--- src/rtl/fighter_state_fsm_if.sv ---
// fighter_state_fsm_if: signal bundle between one fighter FSM and the arbiter/renderer.
// master drives controls and hit/block results; slave is the FSM.
interface fighter_state_fsm_if #(parameter int CNT_W = 6);
   logic frame_tick, facing, left, right, attack, got_hit, got_blocked, opp_diratk;
   logic [3:0] state;
   logic [CNT_W-1:0] frames_left;
   logic move_flag, basic_attack_flag, directional_attack_flag, hitbox_active, busy;
   modport master (
      output frame_tick, facing, left, right, attack, got_hit, got_blocked, opp_diratk,
      input  state, frames_left, move_flag, basic_attack_flag, directional_attack_flag, hitbox_active, busy
   );
   modport slave (
      input  frame_tick, facing, left, right, attack, got_hit, got_blocked, opp_diratk,
      output state, frames_left, move_flag, basic_attack_flag, directional_attack_flag, hitbox_active, busy
   );
endinterface

--- src/rtl/fighter_state_fsm.sv ---
// fighter_state_fsm: per-player fighter state machine advancing on frame_tick.
// Define INPUT_BUFFER_EN to let late attack presses chain straight into the next attack.
module fighter_state_fsm #(
   parameter int CNT_W         = 6,
   parameter int ATK_START     = 5,
   parameter int ATK_ACTIVE    = 2,
   parameter int ATK_RECOV     = 16,
   parameter int DIR_START     = 4,
   parameter int DIR_ACTIVE    = 3,
   parameter int DIR_RECOV     = 15,
   parameter int HITSTUN_OFF   = 1,
   parameter int BLOCKSTUN_OFF = 3,
   parameter int BUF_WINDOW    = 4
) (
   input logic clk,
   input logic reset,
   fighter_state_fsm_if.slave bus
);
   function automatic bit bad_len(input int n);
      return n < 1 || n > (1 << CNT_W);
   endfunction
   if (bad_len(ATK_START) || bad_len(ATK_ACTIVE) || bad_len(ATK_RECOV) ||
       bad_len(DIR_START) || bad_len(DIR_ACTIVE) || bad_len(DIR_RECOV) ||
       bad_len(ATK_RECOV - HITSTUN_OFF) || bad_len(DIR_RECOV - HITSTUN_OFF) ||
       bad_len(ATK_RECOV - BLOCKSTUN_OFF) || bad_len(DIR_RECOV - BLOCKSTUN_OFF)) begin : g_cfg_err
      $error("fighter_state_fsm: phase or stun length outside 1..2**CNT_W");
   end
   // counter reload values are length-1 so each phase lasts exactly its length in ticks
   localparam logic [CNT_W-1:0] AS = CNT_W'(ATK_START - 1);
   localparam logic [CNT_W-1:0] AA = CNT_W'(ATK_ACTIVE - 1);
   localparam logic [CNT_W-1:0] AR = CNT_W'(ATK_RECOV - 1);
   localparam logic [CNT_W-1:0] DS = CNT_W'(DIR_START - 1);
   localparam logic [CNT_W-1:0] DA = CNT_W'(DIR_ACTIVE - 1);
   localparam logic [CNT_W-1:0] DR = CNT_W'(DIR_RECOV - 1);
   localparam logic [CNT_W-1:0] HA = CNT_W'(ATK_RECOV - HITSTUN_OFF - 1);
   localparam logic [CNT_W-1:0] HD = CNT_W'(DIR_RECOV - HITSTUN_OFF - 1);
   localparam logic [CNT_W-1:0] BA = CNT_W'(ATK_RECOV - BLOCKSTUN_OFF - 1);
   localparam logic [CNT_W-1:0] BD = CNT_W'(DIR_RECOV - BLOCKSTUN_OFF - 1);
   typedef enum logic [3:0] {
      IDLE, BACK, FWD, ATK_S, ATK_A, ATK_R, DIR_S, DIR_A, DIR_R, HITSTUN, BLOCKSTUN
   } state_t;
   state_t state_q, state_n, exit_s;
   logic [CNT_W-1:0] cnt_q, cnt_n, exit_c;
   logic fwd, back, dir, done;
`ifdef INPUT_BUFFER_EN
   localparam logic [CNT_W:0] BW = (CNT_W+1)'(BUF_WINDOW);
   logic buf_v, buf_dir, buf_v_n, buf_dir_n, win;
`endif
   always_comb begin
      fwd = bus.facing ? bus.right & ~bus.left : bus.left & ~bus.right;
      back = bus.facing ? bus.left & ~bus.right : bus.right & ~bus.left;
      dir = fwd ^ back;
      done = cnt_q == '0;
      state_n = state_q;
      cnt_n = cnt_q;
`ifdef INPUT_BUFFER_EN
      win = state_q inside {ATK_R, DIR_R, HITSTUN, BLOCKSTUN} && bus.attack && {1'b0, cnt_q} < BW;
      buf_v_n = buf_v | (bus.frame_tick & win);
      buf_dir_n = buf_v ? buf_dir : dir;
      exit_s = !buf_v_n ? IDLE : buf_dir_n ? DIR_S : ATK_S;
      exit_c = !buf_v_n ? '0 : buf_dir_n ? DS : AS;
`else
      exit_s = IDLE;
      exit_c = '0;
`endif
      if (bus.frame_tick) begin
         if (bus.got_hit | bus.got_blocked) begin
            state_n = bus.got_hit ? HITSTUN : BLOCKSTUN;
            cnt_n = bus.got_hit ? (bus.opp_diratk ? HD : HA) : (bus.opp_diratk ? BD : BA);
         end else if (state_q inside {IDLE, BACK, FWD}) begin
            state_n = bus.attack ? (dir ? DIR_S : ATK_S) : back ? BACK : fwd ? FWD : IDLE;
            cnt_n = bus.attack ? (dir ? DS : AS) : '0;
         end else if (!done && state_q <= BLOCKSTUN) begin
            cnt_n = cnt_q - 1'b1;
         end else begin
            case (state_q)
               ATK_S: begin state_n = ATK_A; cnt_n = AA; end
               ATK_A: begin state_n = ATK_R; cnt_n = AR; end
               DIR_S: begin state_n = DIR_A; cnt_n = DA; end
               DIR_A: begin state_n = DIR_R; cnt_n = DR; end
               ATK_R, DIR_R, HITSTUN, BLOCKSTUN: begin state_n = exit_s; cnt_n = exit_c; end
               default: begin state_n = IDLE; cnt_n = '0; end
            endcase
         end
      end
   end
   always_ff @(posedge clk or posedge reset) begin
      if (reset) begin
         state_q <= IDLE;
         cnt_q <= '0;
      end else begin
         state_q <= state_n;
         cnt_q <= cnt_n;
      end
   end
`ifdef INPUT_BUFFER_EN
   // buffer is consumed on the exit tick (counter at 0) and dropped on any hit/block
   always_ff @(posedge clk or posedge reset) begin
      if (reset) begin
         buf_v <= 1'b0;
         buf_dir <= 1'b0;
      end else begin
         buf_v <= bus.frame_tick && (bus.got_hit || bus.got_blocked || done) ? 1'b0 : buf_v_n;
         buf_dir <= buf_dir_n;
      end
   end
`endif
   assign bus.state = state_q;
   assign bus.frames_left = cnt_q;
   assign bus.move_flag = state_q inside {BACK, FWD};
   assign bus.basic_attack_flag = state_q inside {ATK_S, ATK_A};
   assign bus.directional_attack_flag = state_q inside {DIR_S, DIR_A};
   assign bus.hitbox_active = state_q inside {ATK_A, DIR_A};
   assign bus.busy = state_q inside {[ATK_S:BLOCKSTUN]};
endmodule
--- src/flat_wrapper.sv ---
// flat-port wrapper written by rule: the top's interface ports become plain ports
module fighter_state_fsm_flat 
#(
   parameter int CNT_W         = 6,
   parameter int ATK_START     = 5,
   parameter int ATK_ACTIVE    = 2,
   parameter int ATK_RECOV     = 16,
   parameter int DIR_START     = 4,
   parameter int DIR_ACTIVE    = 3,
   parameter int DIR_RECOV     = 15,
   parameter int HITSTUN_OFF   = 1,
   parameter int BLOCKSTUN_OFF = 3,
   parameter int BUF_WINDOW    = 4
)
  (clk, reset, bus_frame_tick, bus_facing, bus_left, bus_right, bus_attack, bus_got_hit, bus_got_blocked, bus_opp_diratk, bus_state, bus_frames_left, bus_move_flag, bus_basic_attack_flag, bus_directional_attack_flag, bus_hitbox_active, bus_busy);
  fighter_state_fsm_if #(.CNT_W(CNT_W)) bus_i ();
  input logic clk;
  input logic reset;
  input wire logic [$bits(bus_i.frame_tick)-1:0] bus_frame_tick;
  input wire logic [$bits(bus_i.facing)-1:0] bus_facing;
  input wire logic [$bits(bus_i.left)-1:0] bus_left;
  input wire logic [$bits(bus_i.right)-1:0] bus_right;
  input wire logic [$bits(bus_i.attack)-1:0] bus_attack;
  input wire logic [$bits(bus_i.got_hit)-1:0] bus_got_hit;
  input wire logic [$bits(bus_i.got_blocked)-1:0] bus_got_blocked;
  input wire logic [$bits(bus_i.opp_diratk)-1:0] bus_opp_diratk;
  output wire logic [$bits(bus_i.state)-1:0] bus_state;
  output wire logic [$bits(bus_i.frames_left)-1:0] bus_frames_left;
  output wire logic [$bits(bus_i.move_flag)-1:0] bus_move_flag;
  output wire logic [$bits(bus_i.basic_attack_flag)-1:0] bus_basic_attack_flag;
  output wire logic [$bits(bus_i.directional_attack_flag)-1:0] bus_directional_attack_flag;
  output wire logic [$bits(bus_i.hitbox_active)-1:0] bus_hitbox_active;
  output wire logic [$bits(bus_i.busy)-1:0] bus_busy;
  assign bus_i.frame_tick = bus_frame_tick;
  assign bus_i.facing = bus_facing;
  assign bus_i.left = bus_left;
  assign bus_i.right = bus_right;
  assign bus_i.attack = bus_attack;
  assign bus_i.got_hit = bus_got_hit;
  assign bus_i.got_blocked = bus_got_blocked;
  assign bus_i.opp_diratk = bus_opp_diratk;
  assign bus_state = bus_i.state;
  assign bus_frames_left = bus_i.frames_left;
  assign bus_move_flag = bus_i.move_flag;
  assign bus_basic_attack_flag = bus_i.basic_attack_flag;
  assign bus_directional_attack_flag = bus_i.directional_attack_flag;
  assign bus_hitbox_active = bus_i.hitbox_active;
  assign bus_busy = bus_i.busy;
  fighter_state_fsm #(.CNT_W(CNT_W), .ATK_START(ATK_START), .ATK_ACTIVE(ATK_ACTIVE), .ATK_RECOV(ATK_RECOV), .DIR_START(DIR_START), .DIR_ACTIVE(DIR_ACTIVE), .DIR_RECOV(DIR_RECOV), .HITSTUN_OFF(HITSTUN_OFF), .BLOCKSTUN_OFF(BLOCKSTUN_OFF), .BUF_WINDOW(BUF_WINDOW)) u_core (.clk(clk), .reset(reset), .bus(bus_i));
endmodule
--- config.mk ---
export PLATFORM = asap7
export DESIGN_NAME = fighter_state_fsm_flat
export DESIGN_NICKNAME = d
export VERILOG_FILES = /design/src/rtl/fighter_state_fsm_if.sv /design/src/rtl/fighter_state_fsm.sv /design/src/flat_wrapper.sv
export SDC_FILE = /design/constraint.sdc
export NUM_CORES = 1
export LEC_CHECK = 0
export BUFFER_PORTS_ARGS = -buffer_cell BUFx2_ASAP7_75t_R
export CAP_MARGIN = 20
export CORE_MARGIN = 1
export CORE_UTILIZATION = 45
export CORNER = BC
export CTS_CLUSTER_SIZE = 28
export DETAILED_ROUTE_END_ITERATION = 10
export GPL_ROUTABILITY_DRIVEN = 0
export PLACE_DENSITY = 0.69
export SYNTH_ARGS = -nofsm -noshare
export SYNTH_HDL_FRONTEND = slang
export SYNTH_SLANG_ARGS = --single-unit
--- constraint.sdc ---
# times in ps, capacitances in fF
create_clock -name clk -period 205 [get_ports clk]
set_input_delay 10.25 -clock clk [delete_from_list [all_inputs] [get_ports clk]]
set_output_delay 10.25 -clock clk [all_outputs]
set_load 0.5 [all_outputs]
==> run_results.csv, run 1 <==
group,metric,value,unit
final_layout,seq_area,3.79,sq um
worst_setup_path,cp.arrival,218,ps
die,start_util,0.472,
global_routing,grt_usage,0.0649,
detailed_routing,firstDrtPassIters,2,
yosys,synth.largest_area_cell,"DFFASRHQNx1",
yosys,netlist_instances,116,
pwr,pwr_density_cell,16500,nW/um^2
cts,ctsResizeCount,0,
cts,clkLatencyLatePin,30,ps
detailed_routing,ant_nets,0,
cts,clockRootBuffer,"BUFx2",
die,dieWidth,7.61,microns
pwr,vdd_drop_max,0.00581,V
final_layout,multi_input_area,8.44,sq um
cts,cts-hold-fix-buffers,2,
placement,dp_hpwl,243,microns
yosys,synthesis.area,14.2,sq um
worst_setup_path,end_kind,"register",
yosys,synth_area_leaders,"DFFASRHQNx1 (27%), OA211x2 (6.6%), INVx1 (5.9%), AND3x1 (5.6%), XNOR2x2 (4.5%)",
worst_setup_path,start_kind,"register",
worst_setup_path,r2r_end,"u_core.bus.frames_left[0]",
cts,cts_setup_buffers,0,
worst_setup_path,rr_worst_depth,5,
sta,skew,2.07,ps
sta,rsz0062_at_grt,"no",
sta,fin_ws,13.0,ps
placement,io_buffers,24,
global_routing,grt_overflow_total,0,
pwr,leakagePower,9.81,nW
run_status,outcome,"finished clean",
detailed_routing,drc,0,
yosys,synth_cell_types,35,
sta,setup_viol,0,
detailed_routing,vias,1173,
cts,cts_buffer_depth,2,
die,ios,25,
detailed_routing,wl_per_cell,1.52,microns
min_path,min_path_type,"input pin to async pin",
final_layout,final_cell_count_no_fill,194,
cts,cts_tree,"done",
flow_run,cap_viol_max_count,0,
final_layout,final_area,17.7,sq um
sta,max_freq,5.21,GHz
placement,placedCellCount,188,
worst_setup_path,r2r-start,"u_core.bus.state[2]",
sta,hold_viol,0,
worst_setup_path,crit_fanout,6,
die,rows,20,
yosys,ys_async_sr_fraction,1.00,
detailed_routing,drt_iter0_drc,30,
worst_setup_path,crit_type,"register to register",
global_routing,grt_start_max_net_pins,11,
sta,worst_pin_slew,63.5,ps
sta,drv_slew,0,
sta,relSlewSlack,0.801,
detailed_routing,vias_per_cell,6.05,
global_routing,grt_pass1_wl,485,microns
yosys,yosysTopAreaCellShare,0.267,
yosys,yosysWarnings,1,
sta,period_minus_slack,192,ps
placement,post-place-ws,14.0,ps
final_layout,fillers,181,
die,die_y,7.61,microns
placement,post_dp_cell_area,17.2,sq um
detailed_routing,wl,294,microns
yosys,yosysSeqAreaShare,0.267,
yosys,synth_seq_cells,10,
final_layout,drive_gt1_frac,0.481,
cts,clk_pin_slew,16,ps
die,dieArea,57.9,sq um
yosys,synth-main-ff-cell,"DFFASRHQNx1",
final_layout,area_growth,25.0,%
global_routing,grt_pass1_vias,1112,
final_layout,post-route-util,0.590,
final_layout,finalNetCount,165,
die,core_area,30.0,sq um
cts,clock_sinks,10,
sta,setup_tns,0,ps
final_layout,antennaDiodeCount,0,
worst_setup_path,required,231,ps
sta,finalCritPeriodShare,0.936,
worst_setup_path,r2r_slack,13,ps
cts,ctsHtreeMaxLevel,1,
cts,cts_inserted_buffers,3,
yosys,syn_avg_cell_area,0.122,sq um
[layout make-up]
type	instances	share of cell area
Tap cell	40	0.0658
Timing Repair Buffer	32	0.137
Multi-Input combinational cell	76	0.477
Clock buffer	4	0.0222
Tie cell	10	0.0247
Sequential cell	10	0.214
Inverter	22	0.0601
[cell usage after synthesis, types with 3 or more instances]
master / instances
NAND2x1: 7
XNOR2x2: 4
OA21x2: 5
OR2x2: 3
BUFx6f: 3
OR3x1: 5
DFFASRHQNx1: 10
AND3x1: 9
AND4x1: 3
INVx1: 19
OA211x2: 8
AO21x1: 5
AND2x2: 7
[metrics by stage]
step	total power [mW]	hold slack, ps
finish	0.293	4.45
global placement	0.223	24.6
detailed placement	0.225	25.0
floorplan	0.197	8.35
global route	0.302	5.65
CTS	0.293	4.46
[where the power goes]
group	switching, mW	internal (mW)	total (mW)
clock network	0.0272	0.0414	0.0686
logic	0.0632	0.0748	0.138
registers	0.0155	0.0708	0.0863
total	0.106	0.187	0.293
[logic make-up (layout without fill, tap and decap cells)]
logic type	count (synthesis)	after routing	share of synthesized area
xor+xnor	5	5	0.0566
compound gates	30	30	0.261
buf+inv	29	58	0.134
simple gates	41	41	0.278
other cells	1	10	0.00309
flops	10	10	0.267
[registers in the layout, summed over array words and instances (netlist names)]
register / flops
u_core.bus.frames_left: 6
u_core.bus.state: 4
[layer usage]
layer / vias up / wire, microns / GRT usage
M7: - / 0 / 0
M6: 0 / 0 / 0
M5: 0 / 12 / 0.0296
M3: 53 / 145 / 0.130
M4: 13 / 22 / 0.0177
M2: 644 / 113 / 0.141
M1: 463 / - / -
[how the worst max path moves through the flow]
stage | from | to | slack, ps
5_1_grt | u_core.bus.state[2] | u_core.bus.frames_left[0] | 10
4_1_cts | u_core.bus.state[2] | u_core.bus.frames_left[0] | 13
6_report | u_core.bus.state[2] | u_core.bus.frames_left[0] | 13
2_1_floorplan | u_core.bus.frames_left[3] | u_core.bus.frames_left[2] | 21
3_3_place_gp | u_core.bus.state[2] | u_core.bus.frames_left[0] | 16
3_5_place_dp | u_core.bus.state[2] | u_core.bus.frames_left[0] | 14
[placed cells by master, fill, tap and decap left out, types with 2 or more instances in the layout]
cell type and instances:
AO32x1 2, AND3x1 9, OA211x2 8, OR3x1 5, BUFx3 6, DFFASRHQNx1 10
NAND2x1 7, NOR2x1 2, XNOR2x2 4, INVx1 19, INVx4 2, AO21x1 5
OA21x2 5, TIEHIx1 10, AND2x2 7, AOI21x1 2, OR2x2 3, BUFx2 29
OR4x1 2, AND4x1 3
[worst max-delay path: stages, from the launching register on]
cell and delay (ps):
DFFASRHQNx1 63, OA211x2 42, AND3x1 15, OR2x2 17, OR4x1 26, OA211x2 26
No activity file was read; power rests on OpenSTA's default activity.
==> inputs of run 2 (changes only) <==
--- a/config.mk
+++ b/config.mk
@@ -7,6 +7,7 @@
 export LEC_CHECK = 0
 export BUFFER_PORTS_ARGS = -buffer_cell BUFx2_ASAP7_75t_R
 export CAP_MARGIN = 20
+export CORE_ASPECT_RATIO = 1.25
 export CORE_MARGIN = 1
 export CORE_UTILIZATION = 45
 export CORNER = BC
==> constraint.sdc (replaced) <==
# times in ps, capacitances in fF
create_clock -name clk -period 231 [get_ports clk]
set_input_delay 11.55 -clock clk [delete_from_list [all_inputs] [get_ports clk]]
set_output_delay 11.55 -clock clk [all_outputs]
set_load 0.5 [all_outputs]
==> run_results.csv, run 2 (synthesized netlist as in run 1, its figures left out) <==
group,metric,value,unit
final_layout,fillers,173,
global_routing,grt_overflow_total,0,
final_layout,antennaDiodeCount,0,
global_routing,grt_start_max_net_pins,11,
die,ios,25,
cts,clockRootBuffer,"BUFx2",
sta,period_minus_slack,204,ps
sta,worst_pin_slew,70.3,ps
sta,setup_viol,0,
cts,clock_sinks,10,
cts,cts_inserted_buffers,3,
sta,finalCritPeriodShare,0.884,
detailed_routing,m4_length,24,microns
final_layout,finalNetCount,159,
die,dieWidth,7.02,microns
detailed_routing,wl_per_cell,1.45,microns
worst_setup_path,required,256,ps
sta,setup_tns,0,ps
pwr,vdd_drop_max,0.00614,V
sta,relSlewSlack,0.780,
final_layout,final_common_cell,"BUFx2",
detailed_routing,ant_nets,0,
cts,ctsResizeCount,0,
cts,cts_setup_buffers,0,
pwr,leakagePower,9.34,nW
detailed_routing,drc,0,
min_path,min_path_type,"input pin to async pin",
global_routing,grt_pass1_wl,478,microns
die,dieArea,58.1,sq um
final_layout,largest_register_ffs,6,
detailed_routing,drt_iter0_drc,28,
worst_setup_path,start_kind,"register",
detailed_routing,wl_m2,106,microns
detailed_routing,wl,279,microns
sta,hold_viol,0,
pwr,power,252,uW
flow_run,cap_viol_max_count,0,
run_status,outcome,"finished clean",
detailed_routing,firstDrtPassIters,4,
worst_setup_path,cp.arrival,230,ps
sta,max_freq,4.90,GHz
worst_setup_path,end_kind,"register",
die,start_util,0.480,
detailed_routing,m3_length,138,microns
final_layout,drive_gt1_frac,0.459,
sta,whs,4.94,ps
global_routing,grt_pass1_vias,1051,
global_routing,grt_usage,0.0638,
detailed_routing,vias_per_cell,5.85,
pwr,pwr_density_cell,14500,nW/um^2
cts,cts-hold-fix-buffers,2,
sta,drv_slew,0,
die,die_y,8.27,microns
cts,clkLatencyLatePin,30,ps
cts,cts_buffer_depth,2,
sta,skew,1.92,ps
placement,io_buffers,24,
sta,rsz0062_at_grt,"no",
die,rows,22,
cts,ctsHtreeMaxLevel,1,
final_layout,final_cell_mix,"BUFx2 (29), INVx1 (19), DFFASRHQNx1 (10), TIEHIx1 (10), AND3x1 (9)",
cts,cts_tree,"done",
final_layout,area_growth,22.1,%
detailed_routing,vias,1124,
worst_setup_path,crit_type,"register to register",
die,core_area,29.5,sq um
placement,dp_hpwl,229,microns
cts,clk_pin_slew,16,ps
worst_setup_path,crit_fanout,9,
## run 2: worst max-delay path, cell delays in order (launching register included)
cell,delay [ps]
DFFASRHQNx1,67
NOR2x2,17
OR3x2,33
OA211x2,30
OR4x1,25
OA211x2,25
## run 2: final timing paths
check | startpoint | to | slack [ps] | depth (start not counted)
hold / removal | reset | u_core.bus.state[3] | 5 | 3
setup reg to reg | u_core.bus.state[0] | u_core.bus.frames_left[2] | 27 | 5
min in group clk | bus_got_hit | u_core.bus.state[1] | 7 | 3
setup / recovery | u_core.bus.state[0] | u_core.bus.frames_left[2] | 27 | 5
hold reg to reg | u_core.bus.frames_left[5] | u_core.bus.frames_left[5] | 49 | 1
max in group asynchronous | reset | u_core.bus.frames_left[2] | 212 | 3
## run 2: per-layer routing
metal / vias to the layer above / track usage / part of all wire
M6: 0 / 0 / 0
M7: - / 0 / 0
M5: 0 / 0.0248 / 0.032
M3: 60 / 0.127 / 0.49
M4: 10 / 0.0201 / 0.086
M1: 451 / - / -
M2: 603 / 0.139 / 0.38
## run 2: area by class of cell
class | instances | area, sq um | share of cell area
clock buffers | 4 | 0.394 | 0.0227
multi-input cells | 76 | 8.44 | 0.488
well taps | 44 | 1.28 | 0.0741
repair buffers | 26 | 1.90 | 0.110
inverters | 22 | 1.06 | 0.0615
tie cells | 10 | 0.437 | 0.0253
flip-flops and latches | 10 | 3.79 | 0.219
## run 2: where the power goes
part	switching (mW)	internal [mW]	total, mW
clock	0.0244	0.0367	0.0611
combinational	0.0488	0.0604	0.109
sequential	0.0183	0.0628	0.0811
total	0.0916	0.160	0.252
## run 2: per-stage QoR
stage          area (sq um)  std cells  setup WS (ps)   util
2_1_floorplan          14.6        125           47.0      -
3_3_place_gp           16.8        186           31.8  0.568
3_5_place_dp           16.8        186           29.6  0.568
4_1_cts                17.3        192           27.1  0.586
5_1_grt                17.3        192           21.6  0.586
6_report               17.3        192           26.7  0.586
